[config.mk]
export PLATFORM = ihp-sg13g2
export DESIGN_NAME = serial_add_ctrl
export DESIGN_NICKNAME = d
export VERILOG_FILES = /design/src/rtl/serial_add_ctrl.sv
export SDC_FILE = /design/constraint.sdc
export NUM_CORES = 1
export LEC_CHECK = 0
export BUFFER_PORTS_ARGS = -buffer_cell sg13g2_buf_2
export CORE_ASPECT_RATIO = 1.25
export CORE_UTILIZATION = 25
export CTS_CLUSTER_SIZE = 6
export DETAILED_ROUTE_END_ITERATION = 7
export PLACE_DENSITY = 0.51
export SYNTH_ARGS = -nofsm -noshare
export SYNTH_HDL_FRONTEND = slang
export SYNTH_SLANG_ARGS = --single-unit
[constraint.sdc]
create_clock -name clk -period 0.8 [get_ports clk]
set_input_delay 0.16 -clock clk [delete_from_list [all_inputs] [get_ports clk]]
set_output_delay 0.16 -clock clk [all_outputs]
set_load 0.02 [all_outputs]
[src/rtl/serial_add_ctrl.sv]
// serial_add_ctrl: bit-serial adder sequencer. One external full adder is reused
// for all operand bits, LSB first, one bit per clock. Start is edge-triggered and
// the result is held on sum/cout until the next add completes.
module serial_add_ctrl #(
  parameter int WIDTH = 4
) (
  input  logic             clk,
  input  logic             rst,
  input  logic             start,
  input  logic [WIDTH-1:0] a,
  input  logic [WIDTH-1:0] b,
  output logic             fa_a,
  output logic             fa_b,
  output logic             fa_cin,
  input  logic             fa_sum,
  input  logic             fa_cout,
  output logic [WIDTH-1:0] sum,
  output logic             cout,
  output logic             busy,
  output logic             done
);

  localparam int IDX_W = (WIDTH > 1) ? $clog2(WIDTH) : 1;
  localparam logic [IDX_W-1:0] LAST_IDX = IDX_W'(WIDTH - 1);

  typedef enum logic [1:0] {
    S_IDLE = 2'd0,
    S_RUN  = 2'd1,
    S_DONE = 2'd2
  } state_t;

  state_t           state;
  state_t           state_nxt;
  logic             start_q;
  logic             launch;
  logic             last_bit;
  logic [WIDTH-1:0] a_sh;
  logic [WIDTH-1:0] b_sh;
  logic [WIDTH-1:0] acc;
  logic [WIDTH-1:0] acc_nxt;
  logic             carry;
  logic [IDX_W-1:0] idx;

  // A button already held when reset releases must not launch, hence start_q
  // resets high and a launch needs a genuine low-to-high transition in IDLE.
  assign launch   = start & ~start_q & (state == S_IDLE);
  assign last_bit = (idx == LAST_IDX);

  // Result bits enter at the MSB and walk down, so after WIDTH shifts bit 0 of
  // the operands has landed in bit 0 of the accumulator.
  always_comb begin
    acc_nxt = acc >> 1;
    acc_nxt[WIDTH-1] = fa_sum;
  end

  // State register.
  always_ff @(posedge clk) begin
    if (rst) begin
      state <= S_IDLE;
    end else begin
      state <= state_nxt;
    end
  end

  // Next-state logic: DONE lasts exactly one cycle.
  always_comb begin
    state_nxt = state;
    case (state)
      S_IDLE:  if (launch) state_nxt = S_RUN;
      S_RUN:   if (last_bit) state_nxt = S_DONE;
      S_DONE:  state_nxt = S_IDLE;
      default: state_nxt = S_IDLE;
    endcase
  end

  // Outputs: the full adder inputs are gated to zero whenever no add is running.
  always_comb begin
    fa_a   = 1'b0;
    fa_b   = 1'b0;
    fa_cin = 1'b0;
    busy   = 1'b0;
    done   = 1'b0;
    case (state)
      S_RUN: begin
        fa_a   = a_sh[0];
        fa_b   = b_sh[0];
        fa_cin = carry;
        busy   = 1'b1;
      end
      S_DONE:  done = 1'b1;
      default: ;
    endcase
  end

  // Operand shifting, carry chaining and result capture. sum/cout only move on
  // the final bit so the LEDs never show a partially built result.
  always_ff @(posedge clk) begin
    if (rst) begin
      start_q <= 1'b1;
      a_sh    <= '0;
      b_sh    <= '0;
      acc     <= '0;
      carry   <= 1'b0;
      idx     <= '0;
      sum     <= '0;
      cout    <= 1'b0;
    end else begin
      start_q <= start;
      if (launch) begin
        a_sh  <= a;
        b_sh  <= b;
        acc   <= '0;
        carry <= 1'b0;
        idx   <= '0;
      end else if (state == S_RUN) begin
        acc   <= acc_nxt;
        carry <= fa_cout;
        a_sh  <= a_sh >> 1;
        b_sh  <= b_sh >> 1;
        idx   <= idx + IDX_W'(1);
        if (last_bit) begin
          sum  <= acc_nxt;
          cout <= fa_cout;
        end
      end
    end
  end

endmodule

==> flow_metrics.tcl, run 1 <==
set metrics [dict create \
    io_pins 23 \
    synth_ff_type "dfrbpq_1" \
    finalWorstSetupSlack_ps -168 \
    rows 25 \
    max_stage_delay_ps 190 \
    h-tree-depth 2 \
    post-synth-top-count-cell "dfrbpq_1" \
    violations "setup timing" \
    fp.coreArea_mm2 0.00744 \
    synth.distinct_cells 29 \
    drv_fanout 0 \
    path_delay_family "simple AND/OR/NAND/NOR gates" \
    path_max_fanout 5 \
    dpl.hpwl_um 2650 \
    wirelength_um 3420 \
    first_pass_iters 3 \
    rsz0062_at_grt "yes" \
    synth.area.top_cells "dfrbpq_1, nand2_1, a21oi_2" \
    cts.clk_slew.worst_paths_ps 50 \
    seqCellArea_mm2 0.00108 \
    path_common_cell "buf_8" \
    crit_buf_inv 3 \
    final_util 0.372 \
    avgSynthCellArea_um2 18.2 \
    crit_required_ps 860 \
    p_per_area_mw_per_mm2 790 \
    crit_chain "nand2b_2, buf_2, buf_8, buf_8, nor2_2, nand2_2, a21oi_2" \
    grt_first_pass_wirelength_um 5510 \
    die-width_um 114 \
    start_kind "register" \
    track_usage 0.0337 \
    cp-end-kind "register" \
    place_inst 163 \
    max-slew-margin-rel 0.933 \
    critPathArrivalTime_ps 1030 \
    dieArea_mm2 0.0153 \
    start_util 0.262 \
    crit_type "register to register" \
    worst_slew_pin_slew_ps 167 \
    antenna_found_initial 0 \
    global_route.overflow_total 0 \
    finClkSkew_ps 3.81 \
    yosysWarnings 1 \
    gp_congestion 0.438 \
    cts-root-buf "buf_4" \
    max-cap-violations 0 \
    ant_nets 0 \
    diodes 0 \
    syn_area_mm2 0.00195 \
    fillers 485 \
    p_leak_uw 0.306 \
    final_nets 193 \
    total_power_uw 2190 \
    vias 868 \
    worstHoldPathType "input port to register" \
    hold_violations 0 \
    fin_cells 180 \
    wl_per_cell_um 19.0 \
    synthToLayoutAreaGrowth_pct 41.6 \
    min_period_over_period 1.21 \
    cts_made_buffers 5 \
    synth.top_cell.area_share 0.552 \
    io_buffers 22 \
    synth_seq_cells 22 \
    holdWs_ps 130 \
    clk_latency_ps 190 \
    maxSlewViolCount 0 \
    ir_worst_vdd_v 0.00554 \
    grt_pass1_vias 947 \
    finalSetupViolations 26 \
    cts.sinks 22 \
    synth_commonest_cells "dfrbpq_1, nand2_1, a21oi_1" \
    max_freq_ghz 1.03 \
    cts_buffer_depth 2 \
    synthCells 107 \
    grt_max_degree 9 \
    status "finished with violations" \
    layout_min_cycle_time_ps 968 \
    multiInputGateArea_um2 764 \
    layout-drive-gt1-share 0.406 \
    fp.dieH_um 134 \
    synth_seq_area_share 0.552 \
    taps 0 \
    yosysTopAreaCell "dfrbpq_1" \
    crit_slowest_cell "dfrbpq_2" \
    vias_per_cell 4.82 \
    drt_iter0_markers 33 \
    cts_tree "built" \
    drc 0 \
]
==> report_power, final <==
part | internal (uW) | switching, uW
Clock | 238 | 240
Combinational | 93.9 | 82.1
Sequential | 1520 | 12.5
Total | 1850 | 335
==> final cells by class <==
| type | instances | area share |
|---|---|---|
| repair buffers | 52 | 0.231 |
| clock buffers | 5 | 0.0262 |
| clock inverters | 2 | 0.00394 |
| tie cells | 22 | 0.0577 |
| inverters | 5 | 0.0138 |
| multi-input cells | 72 | 0.276 |
| flip-flops and latches | 22 | 0.391 |
==> kinds of logic after synthesis <==
kind of cell / after synthesis / synth area share
other: 1 / 0.00372
AOI/OAI and AO/OA: 22 / 0.132
muxes: 1 / 0.00929
DFF: 22 / 0.552
xor gates and xnor gates: 2 / 0.0149
buffers and inverters: 12 / 0.0753
and+or+nand+nor: 47 / 0.213
==> repair_timing <==
item | in CTS | in global routing
setup endpoints to repair | 25 | 26
gates cloned | 0 | 0
pin swaps | 13 | 8
setup buffers | 7 | 6
resized for setup | 19 | 17
hold buffers | 0 | 0
==> flip-flops by register name, summed over array words and instances (netlist names) <==
name	cells
acc	3
carry	1
a_sh	4
idx	2
cout	1
start_q	1
sum	4
state	2
b_sh	4
==> path summary, 6_finish.rpt <==
path / endpoint / startpoint / cells after the start / slack [ps]
worst min register to register: cout / cout / 2 / 300
worst max-delay path: cout / state[1] / 7 / -170
worst max register to register: cout / state[1] / 7 / -170
worst min-delay path: state[0] / rst / 2 / 130
==> layer usage <==
| layer | share of wire | vias to the layer above | wire [um] | global-route usage |
|---|---|---|---|---|
| Metal1 | - | 496 | - | - |
| Metal2 | 0.62 | 370 | 2110 | 0.0904 |
| Metal3 | 0.38 | 2 | 1310 | 0.0489 |
| Metal4 | 0.0012 | 0 | 4 | 0 |
| Metal5 | 0 | - | 0 | 0 |
==> cells in the final DEF (no fill, tap or decap), drive strengths merged <==
| master | synthesis | final |
|---|---|---|
| inv | 5 | 7 |
| a21oi | 17 | 17 |
| or4 | 1 | 1 |
| or2 | 2 | 2 |
| nand2 | 26 | 26 |
| nand2b | 2 | 2 |
| nand3 | 4 | 4 |
| nor3 | 1 | 1 |
| dfrbpq | 22 | 22 |
| tiehi | 1 | 22 |
| xnor2 | 1 | 1 |
| a221oi | 3 | 3 |
| xor2 | 1 | 1 |
| mux2 | 1 | 1 |
| nor2 | 6 | 6 |
| nor4 | 1 | 1 |
| nor2b | 1 | 1 |
| buf | 7 | 57 |
| a22oi | 2 | 2 |
| and2 | 3 | 3 |
==> through the flow <==
| step | setup TNS, ps | instance area [um^2] | setup WS, ps |
|---|---|---|---|
| 2_1_floorplan | -24.0 | 2100 | -7.99 |
| 3_3_place_gp | -1070 | 2410 | -83.5 |
| 3_5_place_dp | -1160 | 2410 | -95.9 |
| 4_1_cts | -3370 | 2670 | -179 |
| 5_1_grt | -4830 | 2770 | -237 |
| 6_report | -3060 | 2770 | -168 |
No activity file was read; power rests on OpenSTA's default activity.
==> run 2: changes to the inputs <==
--- a/config.mk
+++ b/config.mk
@@ -10,7 +10,6 @@
 export CORE_UTILIZATION = 25
 export CTS_CLUSTER_SIZE = 6
 export DETAILED_ROUTE_END_ITERATION = 7
-export PLACE_DENSITY = 0.51
 export SYNTH_ARGS = -nofsm -noshare
 export SYNTH_HDL_FRONTEND = slang
 export SYNTH_SLANG_ARGS = --single-unit
==> run 2 against run 1 <==
Effect of this change:
- combinational power shrank 12%
- non-clock buffer count increased by 1
- clock-buffer cell count did not move
- the run still ends with setup timing unresolved
- final cell count grew 0.56%
- wire length decreased by 0.44%
==> flow_metrics.tcl, run 2 (synthesis results as in run 1) <==
set metrics [dict create \
    status "finished with violations" \
    violations "setup timing" \
    max-slew-margin-rel 0.942 \
    final_common_cell "buf_2" \
    io_buffers 22 \
    grt_pass1_vias 923 \
    fp.coreArea_mm2 0.00744 \
    finalSetupViolations 25 \
    endpoint "fa_cin" \
    final_area_mm2 0.00261 \
    p_leak_uw 0.311 \
    path_max_fanout 5 \
    start_kind "register" \
    io_pins 23 \
    holdBufCountCts 0 \
    cts.clk_slew.worst_paths_ps 50 \
    p_sw_uw 336 \
    p_int_uw 1830 \
    vias 871 \
    rsz0062_at_grt "yes" \
    rows 25 \
    p_per_area_mw_per_mm2 830 \
    combPwrFrac 0.071 \
    multiInputGateArea_um2 737 \
    total_power_uw 2170 \
    dpl.hpwl_um 2570 \
    cp-end-kind "output port" \
    crit_start "state[1]" \
    min_period_over_period 1.19 \
    track_usage 0.0332 \
    clkPwrFrac 0.223 \
    start_util 0.262 \
    ant_nets 0 \
    synthToLayoutAreaGrowth_pct 33.8 \
    cts_buffer_depth 2 \
    rr_endpoint "state[0]" \
    cts_made_buffers 5 \
    first_pass_iters 4 \
    dpl-instance-area_mm2 0.00241 \
    taps 0 \
    layout_min_cycle_time_ps 954 \
    worstHoldPathType "input port to register" \
    crit_type "register to output port" \
    grt_first_pass_wirelength_um 5470 \
    seq_power_share 0.706 \
    hold_violations 0 \
    drc 0 \
    fillers 498 \
    netSwitchingFraction 0.155 \
    r2r_slack_ps -120 \
    ir_worst_vdd_v 0.00592 \
    cts.sinks 22 \
    grt_max_degree 9 \
    drv_fanout 0 \
    dieArea_mm2 0.0153 \
    cts_tree "built" \
    diodes 0 \
    cts-root-buf "buf_4" \
    largestRegisters "a_sh: 4 flops, b_sh: 4 flops, sum: 4 flops" \
    gp_congestion 0.447 \
    maxSlewViolCount 0 \
    drt_iter0_markers 33 \
    h-tree-depth 2 \
    critPathArrivalTime_ps 790 \
    antenna_found_initial 0 \
    r2r-start "state[1]" \
    vias_per_cell 4.81 \
    final_nets 194 \
    crit_required_ps 640 \
    max-cap-violations 0 \
    mostFrequentLayoutCells "buf_2, tiehi, nand2_1" \
    finalWorstSetupSlack_ps -154 \
    fp.dieH_um 134 \
    finClkSkew_ps 5.86 \
    wirelength_um 3410 \
    wl_per_cell_um 18.8 \
    seqCellArea_mm2 0.00108 \
    max_freq_ghz 1.05 \
    worst-r2r-cell-count 6 \
    worst_slew_pin_slew_ps 146 \
    final_util 0.351 \
    die-width_um 114 \
    layout-drive-gt1-share 0.343 \
    clk_latency_ps 190 \
    global_route.overflow_total 0 \
]
run 2: power groups by stage:
stage / clock [uW] / combinational, uW / sequential (uW)
3_3_place_gp: 0 / 138 / 1550
6_report: 484 / 154 / 1530
3_5_place_dp: 0 / 138 / 1550
5_1_grt: 550 / 173 / 1530
4_1_cts: 507 / 145 / 1530
2_1_floorplan: 0 / 83.1 / 1550
run 2: worst max-delay path: stages, from the launching register on:
cell and delay, ps:
dfrbpq_2 180, nand2b_2 120, inv_4 50, buf_8 70, and2_1 100, buf_8 80
run 2: metrics by stage:
step	cells	TNS, ps	worst slack (ps)	hold WS (ps)
after floorplan	128	-24.0	-7.99	264
after global placement	164	-1100	-97.4	285
after detailed placement	164	-1460	-133	288
after CTS	176	-2360	-170	131
after global routing	181	-4130	-210	135
final	181	-2370	-154	139
run 2: routing by layer:
layer	wire length [um]	part of all wire	global-route usage
Metal5	5	0.0015	0
Metal4	85	0.025	0
Metal3	1150	0.34	0.0421
Metal2	2170	0.64	0.0965
run 2: final cells by class:
type	instances	area share
Clock buffer	5	0.0278
Clock inverter	2	0.00417
Inverter	5	0.0146
Multi-Input combinational cell	72	0.282
Sequential cell	22	0.414
Tie cell	22	0.0611
Timing Repair Buffer	53	0.197
run 2: worst min-delay path by stage:
stage,endpoint,start,slack (ps),depth (start not counted)
finish,b_sh[3],b[3],140,3
global placement,sum[0],acc[1],280,2
floorplan,acc[3],fa_sum,260,2
CTS,a_sh[3],a[3],130,3
global route,b_sh[3],b[3],130,3
detailed placement,sum[0],acc[1],290,2
run 2: timing repair:
| item | 4_1_cts | 5_1_grt |
|---|---|---|
| setup buffers | 5 | 5 |
| setup endpoints to repair | 25 | 26 |
| resized for setup | 7 | 5 |
| pin swaps | 6 | 1 |
==> run 3: changes to the inputs <==
--- a/config.mk
+++ b/config.mk
@@ -10,6 +10,7 @@
 export CORE_UTILIZATION = 25
 export CTS_CLUSTER_SIZE = 6
 export DETAILED_ROUTE_END_ITERATION = 7
+export SETUP_SLACK_MARGIN = 0.02
 export SYNTH_ARGS = -nofsm -noshare
 export SYNTH_HDL_FRONTEND = slang
 export SYNTH_SLANG_ARGS = --single-unit
==> run 3 against run 2 <==
Effect of this change:
- the flow still finishes with violations (setup timing)
- non-clock buffer count down 2
- largest power group unchanged
- clock skew up 0.73 ps
- cell area up 2.3%
- sequential power about the same
- first-iteration DRC count up 15%
- worst setup slack better by 45 ps
- global-route usage down 0.12 points
- final cell count down 0.55%
- largest cell class unchanged
- highest routed layer is now Metal4
- wire length up 2.9%
- total power up 1.0%
- die area unchanged
- combinational power about the same
==> flow_metrics.tcl, run 3 (synthesis results as in run 1) <==
set metrics [dict create \
    synthToLayoutAreaGrowth_pct 36.9 \
    rows 25 \
    max_freq_ghz 1.10 \
    largestRegisters "a_sh: 4 flops, b_sh: 4 flops, sum: 4 flops" \
    hold_path_depth 2 \
    drc 0 \
    holdWs_ps 122 \
    grt_first_pass_wirelength_um 5150 \
    status "finished with violations" \
    r2r-start "state[1]" \
    cts-root-buf "buf_4" \
    finalSetupViolations 25 \
    vias 868 \
    max-slew-margin-rel 0.920 \
    finalWorstSetupSlack_ps -109 \
    ant_nets 0 \
    drv_fanout 0 \
    taps 0 \
    path_max_fanout 8 \
    max-cap-violations 0 \
    cts_made_buffers 5 \
    combPwrFrac 0.071 \
    seqCellArea_mm2 0.00108 \
    drt_iter0_markers 38 \
    grt_max_degree 9 \
    cp-end-kind "output port" \
    p_int_uw 1850 \
    p_leak_uw 0.309 \
    rsz0062_at_grt "yes" \
    min_period_over_period 1.14 \
    crit_required_ps 640 \
    p_per_area_mw_per_mm2 820 \
    crit_type "register to output port" \
    wirelength_um 3510 \
    hold_violations 0 \
    crit_start "state[1]" \
    cts.sinks 22 \
    cts_buffer_depth 2 \
    start_kind "register" \
    dpl-instance-area_mm2 0.00239 \
    worstHoldPathType "input port to register" \
    fillers 494 \
    io_buffers 22 \
    p_sw_uw 344 \
    io_pins 23 \
    start_util 0.262 \
    layout-drive-gt1-share 0.394 \
    fp.coreArea_mm2 0.00744 \
    worst_slew_pin_slew_ps 200 \
    multiInputGateArea_um2 757 \
    diodes 0 \
    final_common_cell "buf_2" \
    worst-r2r-cell-count 6 \
    mostFrequentLayoutCells "buf_2, tiehi, dfrbpq_1" \
    final_nets 192 \
    min_from "rst" \
    dieArea_mm2 0.0153 \
    gp_congestion 0.452 \
    ir_worst_vdd_v 0.00616 \
    violations "setup timing" \
    clkPwrFrac 0.231 \
    final_util 0.359 \
    finClkSkew_ps 6.59 \
    track_usage 0.0320 \
    seq_power_share 0.698 \
    maxSlewViolCount 0 \
    cts.clk_slew.worst_paths_ps 40 \
    vias_per_cell 4.82 \
    global_route.overflow_total 0 \
    antenna_found_initial 0 \
    die-width_um 114 \
    grt_pass1_vias 856 \
    cts_tree "built" \
    fp.dieH_um 134 \
    wl_per_cell_um 19.5 \
    dpl.hpwl_um 2710 \
    netSwitchingFraction 0.157 \
    layout_min_cycle_time_ps 909 \
    final_area_mm2 0.00267 \
    fin_tns_setup_ps -1830 \
    total_power_uw 2190 \
    critPathArrivalTime_ps 750 \
    h-tree-depth 2 \
    first_pass_iters 3 \
    clk_latency_ps 190 \
]
run 3: changes by cell type in the layout (fill, tap and decap cells not counted), moves of 3 or more:
cell     change
nand2_2      +5
nand2_1      -5
buf_1        -3
and2_2       +3
and2_1       -3
buf_8        +3
run 3: what timing repair did:
action,in CTS,in global routing
hold buffers,0,0
pin swaps,11,6
setup buffers,5,4
gates resized for setup,17,3
endpoints found under the setup margin,26,26
run 3: worst max-delay path, cell delays in order (launching register included):
cell and delay, ps:
dfrbpq_2 190, nand2b_2 120, inv_4 60, and2_2 110, buf_8 80
run 3: area by class of cell:
cell class,count,area share
clock buffers,6,0.0299
clock inverters,2,0.00407
inverters,5,0.0143
multi-input cells,72,0.283
flip-flops and latches,22,0.405
tie cells,22,0.0597
repair buffers,51,0.204
run 3: worst paths after layout:
kind	to	slack, ps
setup / recovery	fa_cin	-110
hold / removal	a_sh[0]	120
setup reg to reg	b_sh[3]	-110
hold reg to reg	sum[1]	300
run 3: layer usage:
layer,GRT usage,part of all wire,vias to the layer above,wire (um)
Metal1,-,-,497,-
Metal5,0,0,-,0
Metal2,0.0897,0.63,369,2210
Metal3,0.0431,0.37,2,1290
Metal4,0,0.00085,0,3
run 3: power by group through the flow:
stage / registers [uW] / clock network (uW) / logic (uW)
2_1_floorplan: 1550 / 0 / 88.4
3_3_place_gp: 1550 / 0 / 134
3_5_place_dp: 1550 / 0 / 135
4_1_cts: 1530 / 528 / 149
5_1_grt: 1530 / 572 / 171
6_report: 1530 / 506 / 155
run 3: metrics by stage:
stage | instances | setup WS, ps
after floorplan | 128 | 14.1
after global placement | 163 | -55.1
after detailed placement | 163 | -63.9
after CTS | 176 | -122
after global routing | 180 | -165
final | 180 | -109
